### src/rtl/booth_arb_pkg.sv
// rtl/booth_arb_pkg.sv - shared types and round-robin helper for the Booth multiplier arbiter
//
// Purpose : widths, tag/response structs and the round-robin pick function
//           used by booth_mul_arbiter and booth_arb_fifo.
// Ports   : none (package).
package booth_arb_pkg;

  localparam int DATA_W  = 32;
  localparam int PROD_W  = 64;
  localparam int MAX_REQ = 8;
  // ID field sized for the largest supported requester count; the top
  // exposes only the low clog2(N_REQ) bits.
  localparam int ID_W    = 3;

  typedef struct packed {
    logic            vld;
    logic [ID_W-1:0] id;
  } tag_t;

  typedef struct packed {
    logic [ID_W-1:0]   id;
    logic [PROD_W-1:0] p;
  } rsp_t;

  // Returns {found, index}. The search starts at ptr+1 and wraps modulo n.
  // The loop has a constant bound so it unrolls cleanly; n is a parameter
  // at every call site, so the modulo folds away.
  function automatic logic [ID_W:0] rr_pick(input logic [MAX_REQ-1:0] req,
                                            input logic [ID_W-1:0]    ptr,
                                            input int                 n);
    logic            found;
    logic [ID_W-1:0] idx;
    int              j;
    found = 1'b0;
    idx   = '0;
    for (int i = 1; i <= MAX_REQ; i++) begin
      j = (int'(ptr) + i) % n;
      if (i <= n && !found && req[j]) begin
        found = 1'b1;
        idx   = ID_W'(j);
      end
    end
    return {found, idx};
  endfunction

endpackage

### src/rtl/booth_arb_fifo.sv
// rtl/booth_arb_fifo.sv - show-ahead sync FIFO with registered head outputs
//
// Purpose : storage array plus a head register. A push lands in the array
//           and reaches the head register on the following edge, so a push
//           into an empty FIFO is visible one cycle later.
// Ports   : clk, rst        - clock, synchronous active-high reset
//           push, push_data - write strobe and data
//           pop             - consume head (ignored when out_valid is 0)
//           out_valid       - head register holds an entry
//           out_data        - head entry (0 after reset)
//           count           - entries held (array + head register)
module booth_arb_fifo #(
  parameter int WIDTH = 67,
  parameter int DEPTH = 8
) (
  input  logic                       clk,
  input  logic                       rst,
  input  logic                       push,
  input  logic [WIDTH-1:0]           push_data,
  input  logic                       pop,
  output logic                       out_valid,
  output logic [WIDTH-1:0]           out_data,
  output logic [$clog2(DEPTH+2)-1:0] count
);

  localparam int AW    = (DEPTH > 1) ? $clog2(DEPTH) : 1;
  localparam int CNT_W = $clog2(DEPTH + 2);

  logic [WIDTH-1:0] mem [DEPTH];
  logic [AW-1:0]    wr_ptr, rd_ptr;
  logic [CNT_W-1:0] mem_cnt;
  logic             load;

  function automatic logic [AW-1:0] ptr_next(input logic [AW-1:0] p);
    return (p == AW'(DEPTH - 1)) ? '0 : p + 1'b1;
  endfunction

  // Refill the head from the array whenever the head is empty or leaving.
  // mem_cnt is the registered count, so a same-edge push is not forwarded.
  assign load  = (mem_cnt != '0) && (!out_valid || pop);
  assign count = mem_cnt + CNT_W'(out_valid);

  always_ff @(posedge clk) begin
    if (push) mem[wr_ptr] <= push_data;
  end

  always_ff @(posedge clk) begin
    if (rst) begin
      wr_ptr    <= '0;
      rd_ptr    <= '0;
      mem_cnt   <= '0;
      out_valid <= 1'b0;
      out_data  <= '0;
    end else begin
      if (push) wr_ptr <= ptr_next(wr_ptr);
      if (load) begin
        out_data  <= mem[rd_ptr];
        out_valid <= 1'b1;
        rd_ptr    <= ptr_next(rd_ptr);
      end else if (pop) begin
        out_valid <= 1'b0;
      end
      mem_cnt <= mem_cnt + CNT_W'(push) - CNT_W'(load);
    end
  end

endmodule

### src/rtl/booth_mul_arbiter.sv
// rtl/booth_mul_arbiter.sv - round-robin front end sharing one pipelined Booth multiplier
//
// Purpose : arbitrates N_REQ requesters onto one Booth_mul, tags each issue
//           with its requester ID and returns products in issue order.
//           A credit counter (in-flight + queued) keeps the FIFO from
//           ever overflowing.
// Ports   : sys_clk, sys_rst      - clock, synchronous active-high reset
//           req_valid/a/b/ready   - per-requester operand handshake
//           mul_a, mul_b, mul_p   - registered operands to / product from Booth_mul
//           rsp_valid/id/p/ready  - backpressured response port
//           busy                  - credit count non-zero
module booth_mul_arbiter
  import booth_arb_pkg::*;
#(
  parameter int N_REQ      = 4,
  parameter int MUL_LAT    = 4,
  parameter int FIFO_DEPTH = 8
) (
  input  logic                      sys_clk,
  input  logic                      sys_rst,
  input  logic [N_REQ-1:0]          req_valid,
  input  logic [N_REQ*DATA_W-1:0]   req_a,
  input  logic [N_REQ*DATA_W-1:0]   req_b,
  output logic [N_REQ-1:0]          req_ready,
  output logic [DATA_W-1:0]         mul_a,
  output logic [DATA_W-1:0]         mul_b,
  input  logic [PROD_W-1:0]         mul_p,
  output logic                      rsp_valid,
  output logic [$clog2(N_REQ)-1:0]  rsp_id,
  output logic [PROD_W-1:0]         rsp_p,
  input  logic                      rsp_ready,
  output logic                      busy
);

  localparam int CW    = $clog2(FIFO_DEPTH + 1);
  localparam int RID_W = $clog2(N_REQ);
  localparam int FC_W  = $clog2(FIFO_DEPTH + 2);

  logic [CW-1:0]     credit_cnt;
  logic [ID_W-1:0]   rr_ptr;
  tag_t              tag_pipe [MUL_LAT];
  logic [ID_W:0]     pick;
  logic              found, accept, pop, push;
  logic [ID_W-1:0]   win;
  logic [DATA_W-1:0] sel_a, sel_b;
  rsp_t              push_rsp, head;
  logic [FC_W-1:0]   fifo_count;
  logic              unused_bits;

  // The limit uses the registered credit, so a pop in this cycle cannot
  // fund an issue in the same cycle.
  assign pick   = rr_pick(MAX_REQ'(req_valid), rr_ptr, N_REQ);
  assign found  = pick[ID_W];
  assign win    = pick[ID_W-1:0];
  assign accept = found && (credit_cnt < CW'(FIFO_DEPTH));
  assign pop    = rsp_valid && rsp_ready;
  assign push   = tag_pipe[MUL_LAT-1].vld;
  assign busy   = (credit_cnt != '0);

  always_comb begin
    req_ready = '0;
    sel_a     = '0;
    sel_b     = '0;
    for (int i = 0; i < N_REQ; i++) begin
      if (win == ID_W'(i)) begin
        req_ready[i] = accept;
        sel_a        = req_a[i*DATA_W +: DATA_W];
        sel_b        = req_b[i*DATA_W +: DATA_W];
      end
    end
  end

  always_ff @(posedge sys_clk) begin
    if (sys_rst) begin
      mul_a      <= '0;
      mul_b      <= '0;
      rr_ptr     <= ID_W'(N_REQ - 1);
      credit_cnt <= '0;
      for (int i = 0; i < MUL_LAT; i++) tag_pipe[i] <= '0;
    end else begin
      // Idle cycles drive zero operands so Booth_mul sees a defined input.
      mul_a       <= accept ? sel_a : '0;
      mul_b       <= accept ? sel_b : '0;
      tag_pipe[0] <= '{vld: accept, id: (accept ? win : '0)};
      for (int i = 1; i < MUL_LAT; i++) tag_pipe[i] <= tag_pipe[i-1];
      if (accept) rr_ptr <= win;
      case ({accept, pop})
        2'b10:   credit_cnt <= credit_cnt + 1'b1;
        2'b01:   credit_cnt <= credit_cnt - 1'b1;
        default: credit_cnt <= credit_cnt;
      endcase
    end
  end

  assign push_rsp = '{id: tag_pipe[MUL_LAT-1].id, p: mul_p};

  booth_arb_fifo #(
    .WIDTH ($bits(rsp_t)),
    .DEPTH (FIFO_DEPTH)
  ) u_fifo (
    .clk       (sys_clk),
    .rst       (sys_rst),
    .push      (push),
    .push_data (push_rsp),
    .pop       (pop),
    .out_valid (rsp_valid),
    .out_data  (head),
    .count     (fifo_count)
  );

  assign rsp_p  = head.p;
  assign rsp_id = head.id[RID_W-1:0];

  // Occupancy is tracked by the credit counter; the FIFO count and unused
  // high ID bits are intentionally not consumed.
  assign unused_bits = ^{fifo_count, head.id};

endmodule

### config.mk
export PLATFORM = ihp-sg13g2
export DESIGN_NAME = booth_mul_arbiter
export DESIGN_NICKNAME = d
export VERILOG_FILES = /design/src/rtl/booth_arb_pkg.sv /design/src/rtl/booth_arb_fifo.sv /design/src/rtl/booth_mul_arbiter.sv
export SDC_FILE = /design/constraint.sdc
export NUM_CORES = 1
export LEC_CHECK = 0
export BUFFER_PORTS_ARGS = -buffer_cell sg13g2_buf_2
export CORE_MARGIN = 25
export CORE_UTILIZATION = 41
export CTS_BUF_LIST = sg13g2_buf_8
export DETAILED_ROUTE_END_ITERATION = 10
export GPL_TIMING_DRIVEN = 0
export HOLD_SLACK_MARGIN = 0.1
export PLACE_DENSITY = 0.69
export SETUP_SLACK_MARGIN = 0.4
export SLEW_MARGIN = 15
export SYNTH_ARGS = -nofsm -noshare
export SYNTH_HDL_FRONTEND = slang
export SYNTH_SLANG_ARGS = --single-unit
export TNS_END_PERCENT = 100
### constraint.sdc
create_clock -name sys_clk -period 1.55 [get_ports sys_clk]
set_clock_uncertainty 0.15 [all_clocks]
set_input_delay 0.155 -clock sys_clk [delete_from_list [all_inputs] [get_ports sys_clk]]
set_output_delay 0.155 -clock sys_clk [all_outputs]
set_load 0.01 [all_outputs]
==> flow_metrics.py, run 1 <==
metrics = {
    "status": {
        "outcome": "finished, violations left",
        "failing_checks": "fanout limit, setup timing",
    },
    "clocking": {
        "worst_skew_pair.late_latency_ns": 0.40,
        "cts_buffer_depth": 3,
        "cts_sinks": 687,
        "path_clk_slew_ns": 0.04,
        "ctsRootBufferMaster": "buf_8",
        "cts_max_level": 4,
        "number_of_cts_inserted_buffers": 104,
        "tritoncts": "done",
    },
    "timing": {
        "period_share": 1.330,
        "slew_headroom": 0.8655,
        "final_period_minus_worst_setup_slack_ns": 2.061,
        "worst_pin_slew_ns": 0.3372,
        "worst_case_setup_margin_in_the_final_layout_ns": -0.5115,
        "rsz0062_at_grt": "yes",
        "tns_ns": -19.72,
        "timing.final.hold_violations": 0,
        "fanout_violations": 1,
        "fmax_ghz": 0.4851,
        "report.final.setup_viol": 71,
        "final-max-slew-violation-count": 0,
        "hold-worst-slack_ns": 0.1081,
    },
    "setup_path": {
        "cpLargestDelayFamily": "buffers and inverters",
        "worst_path_largest_cell_delay_ns": 0.22,
        "path_common_cell": "buf_16",
        "critical_path_required_ns": 1.65,
        "path_cells": "buf_8 -> nand2b_1 -> a221oi_1 -> buf_8 -> nor2_2 -> buf_16 -> buf_16 -> buf_1 -> buf_16 -> buf_16 -> buf_16 -> buf_16 -> buf_16 -> a22oi_1 -> a21oi_2",
        "timing.critical_path.to_type": "flop",
        "critPathBufInv": 10,
        "crit_path_max_fanout": 6,
        "arrival_ns": 2.17,
        "critical_path.slowest_cell": "a221oi_1",
        "crit_type": "flop to flop",
        "critical_path.startpoint_type": "flop",
    },
    "routing": {
        "maxUsedRoutingLayer": "Metal5",
        "drc_errors": 0,
        "final_antenna_net_count": 0,
        "drt_iter0_drc": 1871,
        "detail_route.first_pass.iterations": 5,
        "metal2_wire_length_mm": 78.15,
        "detail_route.wirelength_mm": 161.6,
        "metal4_wirelength_mm": 13.26,
        "num_vias": 25017,
        "routed_via_density": 6.082,
        "metal3WireLength_mm": 69.16,
        "detail_route.wl_per_cell_um": 39.28,
    },
    "global_route": {
        "globalRouteOverflowTotal": 0,
        "grt_pass1_vias": 25908,
        "pin_count_of_the_biggest_net_entering_global_routing": 17,
        "groute.usage.overall": 0.1082,
        "grt_pass1_wl_mm": 220.2,
        "antenna_found_initial": 5,
    },
    "cells_and_area": {
        "finish.utilization": 0.5932,
        "syn_to_final_growth_pct": 43.43,
        "num-fill-cells": 6477,
        "finish.net_count": 4425,
        "layout-drive-gt1-share": 0.2392,
        "final_cell_area_mm2": 0.08353,
    },
    "floorplanning": {
        "design.die.area_mm2": 0.1822,
        "n_tap_cell": 0,
        "pin_count": 463,
        "initial_core_util": 0.4135,
        "die_width_um": 426.9,
        "design.core.area_mm2": 0.1408,
        "rows": 99,
        "die_height_um": 426.9,
    },
    "min_path": {
        "hold_path.class": "flop to flop",
    },
    "logic_synthesis": {
        "synth.yosys.seq_area_share": 0.5779,
        "ys_ff_latch": 687,
        "synth_area_per_cell_um2": 25.19,
        "synth.distinct_cells": 38,
        "ys.warnings.count": 1,
        "synthCells": 2312,
        "synthesis.area_mm2": 0.05824,
        "synth_top_flop_cell": "dfrbpq_1",
    },
    "pwr": {
        "power_per_cell_area_mw_per_mm2": 667.4,
        "total_leakage_power_nw": 4433,
        "combinational_share_of_power": 0.324,
        "vdd.ir_drop.worst_v": 0.02339,
        "clockPowerShare": 0.179,
        "p_seq_frac": 0.498,
        "intPower_w": 0.04302,
        "sw_frac_of_total": 0.2282,
        "power.switching_w": 0.01272,
    },
    "placement": {
        "dp.final_hpwl_mm": 106.9,
        "port_buffers": 393,
        "placement.setup.worst_slack_ns": -1.369,
        "placed_area_mm2": 0.06883,
        "place.gp.congestion": 0.6160,
    },
    "flow_run": {
        "maxCapViolations": 0,
    },
}
## cells in the final DEF (no fill, tap or decap), drive strengths merged, types with 3 or more instances in the layout
| cell | n |
|---|---|
| a21oi | 219 |
| xor2 | 7 |
| dfrbpq | 687 |
| nor2b | 77 |
| nand2 | 8 |
| nor3 | 10 |
| buf | 1053 |
| and3 | 22 |
| antennanp | 4 |
| nor2 | 31 |
| or2 | 4 |
| tiehi | 687 |
| nor4 | 4 |
| inv | 42 |
| mux2 | 530 |
| a221oi | 5 |
| dlygate4sd3 | 323 |
| o21ai | 102 |
| nand4 | 13 |
| mux4 | 132 |
| a22oi | 93 |
| and2 | 18 |
| nand2b | 8 |
| dlygate4sd2 | 3 |
| nand3b | 6 |
| nand3 | 12 |
| xnor2 | 7 |
## final timing paths
path / from / to / slack [ns] / cells after the start
worst max register to register: rr_ptr[0] / mul_a[1] / -0.51 / 15
worst max-delay path: rr_ptr[0] / mul_a[1] / -0.51 / 15
worst min register to register: tag_pipe[0][5] / tag_pipe[0][9] / 0.11 / 1
worst min-delay path: tag_pipe[0][5] / tag_pipe[0][9] / 0.11 / 1
## power groups by stage
| stage | combinational (W) | sequential, W | clock (W) |
|---|---|---|---|
| 2_1_floorplan | 0.00892 | 0.0280 | 0 |
| 3_3_place_gp | 0.0127 | 0.0279 | 0 |
| 3_5_place_dp | 0.0135 | 0.0280 | 0 |
| 4_1_cts | 0.0163 | 0.0277 | 0.0100 |
| 5_1_grt | 0.0191 | 0.0279 | 0.0107 |
| 6_report | 0.0180 | 0.0278 | 0.00995 |
## logic make-up (layout without fill, tap and decap cells)
group                     Yosys count  count (layout)  synth area share
and+or+nand+nor                   217             217           0.03611
xor gates and xnor gates           14              14          0.003490
AOI/OAI and AO/OA                 421             421           0.06901
muxes                             662             662            0.2515
buffers and inverters             310            1421           0.06185
DFF                               687             687            0.5779
other                               1             691         0.0001246
## Yosys cell counts (13+ instances only)
master,count,area [um2]
buf_8,46,1085
o21ai_1,102,925.3
a22oi_1,93,1009
buf_2,46,417.3
buf_4,59,856.4
buf_1,117,849.1
nor2_1,28,203.2
and2_1,18,163.3
mux2_1,530,9616
and3_1,22,279.4
nand4_1,13,141.5
mux4_1,132,5030
inv_1,37,201.4
a21oi_1,219,1987
dfrbpq_1,687,33660
nor2b_1,76,689.5
## routing by layer
layer / GRT usage / vias to the layer above
Metal5: 0.001111 / -
Metal4: 0.02080 / 154
Metal3: 0.1731 / 1246
Metal2: 0.2464 / 11590
Metal1: - / 12027
## layout make-up
type	instances	area (um2)	area share
multi-input combinational	1314	21530	0.2577
antenna	4	21.77	0.0002607
clock buffer	113	2665	0.03191
clock inverter	4	34.47	0.0004127
sequential	687	33660	0.4029
inverter	38	223.2	0.002672
timing repair buffer	994	15120	0.1810
buffer	272	5294	0.06338
tie	687	4986	0.05969
## registers in the layout, summed over array words and instances (netlist names)
register          cells
credit_cnt            4
mul_a                32
mul_b                32
rr_ptr                2
tag_pipe             12
u_fifo.mem          528
u_fifo.mem_cnt        4
u_fifo.out_data      66
u_fifo.out_valid      1
u_fifo.rd_ptr         3
u_fifo.wr_ptr         3
## stage by stage
step                      std cells  total power, W
final                          4113         0.05575
after global routing           4113         0.05768
after CTS                      4063         0.05406
after detailed placement       3559         0.04150
after global placement         3391         0.04062
after floorplan                2998         0.03689
## repair_timing
item	4_1_cts	5_1_grt
cloned	0	0
hold buffers	326	1
endpoints found under the setup margin	659	686
setup buffers	61	45
endpoints found under the hold margin	585	8
pin swaps	56	83
gates resized for setup	413	281
Power figures use the tool's default switching activity.
==> run 2, diff against run 1 <==
Settings changed: CORE_ASPECT_RATIO from default to 1.25.
Clock period 1.55 ns to 2.54 ns, I/O delays scaled along.
==> run 2 against run 1 <==
Net effect:
- the flow finishes with violations (fanout limit)
- cell count decreased by 2.1%
- worst hold slack got worse by 0.0027 ns
- sequential share of layout area up 3.6 points
- maximum frequency is 6.3% lower
- first-iteration DRC count increased by 6.4%
- critical endpoint is now mul_a[26]
==> flow_metrics.py, run 2 (synthesized netlist as in run 1, its figures left out) <==
metrics = {
    "floorplanning": {
        "initial_core_util": 0.4125,
        "pin_count": 463,
        "design.core.area_mm2": 0.1412,
        "die_height_um": 471.4,
        "die_width_um": 387.1,
        "rows": 111,
        "design.die.area_mm2": 0.1825,
        "n_tap_cell": 0,
    },
    "global_route": {
        "antenna_found_initial": 4,
        "grt_use_metal2": 0.2768,
        "grt_pass1_vias": 25591,
        "pin_count_of_the_biggest_net_entering_global_routing": 17,
        "grt_pass1_wl_mm": 224.7,
        "globalRouteOverflowTotal": 0,
        "gr-usage-metal3": 0.1625,
        "groute.usage.overall": 0.1121,
        "grt_use_metal4": 0.02162,
        "busiest_layer": "Metal2",
    },
    "setup_path": {
        "worstRegToRegCells": 14,
        "regToRegStartpoint": "rr_ptr[0]",
        "regToRegSetupSlack_ns": 0.34,
        "worstReg2RegEnd": "mul_a[26]",
        "critical_path.startpoint_type": "flop",
        "startpoint": "rr_ptr[0]",
        "arrival_ns": 2.32,
        "worst_setup_path_endpoint": "mul_a[26]",
        "crit_path_max_fanout": 7,
        "critical_path_required_ns": 2.65,
        "crit_type": "flop to flop",
        "timing.critical_path.to_type": "flop",
    },
    "cells_and_area": {
        "syn_to_final_growth_pct": 31.69,
        "regMostFlops": "u_fifo.mem",
        "num-fill-cells": 7094,
        "largest_register_ff_count": 528,
        "multi_input_logic_area_mm2": 0.02099,
        "layout.area.seq_mm2": 0.03366,
        "most_frequent_cells_in_the_layout": "dfrbpq_1, tiehi, mux2_1, buf_2, dlygate4sd3_1",
        "layout-drive-gt1-share": 0.1835,
        "layout_top_registers": "u_fifo.mem x528, u_fifo.out_data x66",
        "finish.net_count": 4339,
    },
    "timing": {
        "worst_pin_slew_ns": 0.5011,
        "final_period_minus_worst_setup_slack_ns": 2.201,
        "rsz0062_at_grt": "yes",
        "period_share": 0.8666,
        "final-max-slew-violation-count": 0,
        "fanout_violations": 1,
        "worst_case_setup_margin_in_the_final_layout_ns": 0.3389,
        "fmax_ghz": 0.4543,
        "report.final.setup_viol": 0,
        "slew_headroom": 0.8001,
        "timing.final.hold_violations": 0,
        "tns_ns": 0,
    },
    "clocking": {
        "number_of_cts_inserted_buffers": 104,
        "cts_max_level": 4,
        "cts_sinks": 687,
        "ctsRootBufferMaster": "buf_8",
        "tritoncts": "done",
        "cts_buffer_depth": 3,
        "worst_skew_pair.late_latency_ns": 0.40,
        "path_clk_slew_ns": 0.04,
    },
    "routing": {
        "drt_iter0_drc": 1991,
        "detail_route.wirelength_mm": 161.9,
        "drc_errors": 0,
        "routed_via_density": 6.160,
        "detail_route.wl_per_cell_um": 40.20,
        "num_vias": 24807,
        "detail_route.first_pass.iterations": 5,
        "final_antenna_net_count": 0,
    },
    "pwr": {
        "totalPowerFinal_w": 0.03156,
        "vdd.ir_drop.worst_v": 0.008797,
        "power_per_cell_area_mw_per_mm2": 411.5,
        "total_leakage_power_nw": 4649,
    },
    "status": {
        "outcome": "finished, violations left",
        "failing_checks": "fanout limit",
    },
    "placement": {
        "port_buffers": 393,
        "placement.setup.worst_slack_ns": -0.2753,
        "dp.final_hpwl_mm": 113.7,
        "place.gp.congestion": 0.6568,
    },
    "min_path": {
        "hold_start": "tag_pipe[0][5]",
        "hold_path.class": "flop to flop",
    },
    "flow_run": {
        "maxCapViolations": 0,
    },
}
## run 2: cell types whose count changed in the layout (fill, tap and decap cells not counted), sizes merged
cell,delta
antennanp,+1
buf,-76
dlygate4sd2,-1
dlygate4sd3,-8
inv,-2
## run 2: timing repair
item / in CTS / in global routing
setup buffers: 15 / 14
pin swaps: 6 / 9
hold endpoints to repair: 584 / 2
setup endpoints to repair: 179 / 247
hold buffers: 315 / 2
resized for setup: 40 / 71
## run 2: worst max-delay path: stages (launching register included)
cell	delay [ns]
dfrbpq_1	0.18
buf_8	0.08
nand2b_2	0.12
buf_2	0.09
a221oi_1	0.16
nor3_2	0.08
buf_8	0.09
buf_16	0.08
buf_16	0.07
buf_16	0.07
buf_16	0.07
buf_1	0.15
a22oi_1	0.14
dlygate4sd3_1	0.43
a21oi_1	0.09
## run 2: final cells by class
cell class	count	share of cell area
Sequential cell	687	0.4388
Multi-Input combinational cell	1314	0.2737
Timing Repair Buffer	908	0.1386
Tie cell	687	0.06501
Buffer	272	0.04535
Clock buffer	114	0.03506
Inverter	38	0.002792
Antenna cell	5	0.0003549
Clock inverter	2	0.0002129
## run 2: report_power, final
group          switching, W  internal [W]
Combinational       0.00397       0.00453
Sequential         0.000491        0.0165
Clock               0.00279       0.00330
Total               0.00725        0.0243
## run 2: worst min-delay path by stage
stage	cells past startpoint	endpoint	slack, ns
finish	1	tag_pipe[0][9]	0.11
global route	3	mul_b[9]	0.11
CTS	1	tag_pipe[0][9]	0.10
detailed placement	1	tag_pipe[0][8]	0.1
global placement	1	tag_pipe[0][11]	0.1
floorplan	1	tag_pipe[0][11]	0.1
## run 2: metal layers
metal / wire length, um / share of wire
Metal4: 13700 / 0.085
Metal2: 82910 / 0.51
Metal5: 641 / 0.0040
Metal3: 64620 / 0.40
## run 2: stage by stage
| stage | util | hold slack (ns) | instance area, um2 | cells |
|---|---|---|---|---|
| 6_report | 0.5432 | 0.1054 | 76690 | 4027 |
| 5_1_grt | 0.5432 | 0.1075 | 76690 | 4026 |
| 4_1_cts | 0.5396 | 0.1042 | 76180 | 4006 |
| 3_5_place_dp | 0.4817 | 0.09806 | 68010 | 3560 |
| 3_3_place_gp | 0.4730 | 0.09879 | 66780 | 3391 |
| 2_1_floorplan | - | 0.09636 | 63220 | 2998 |
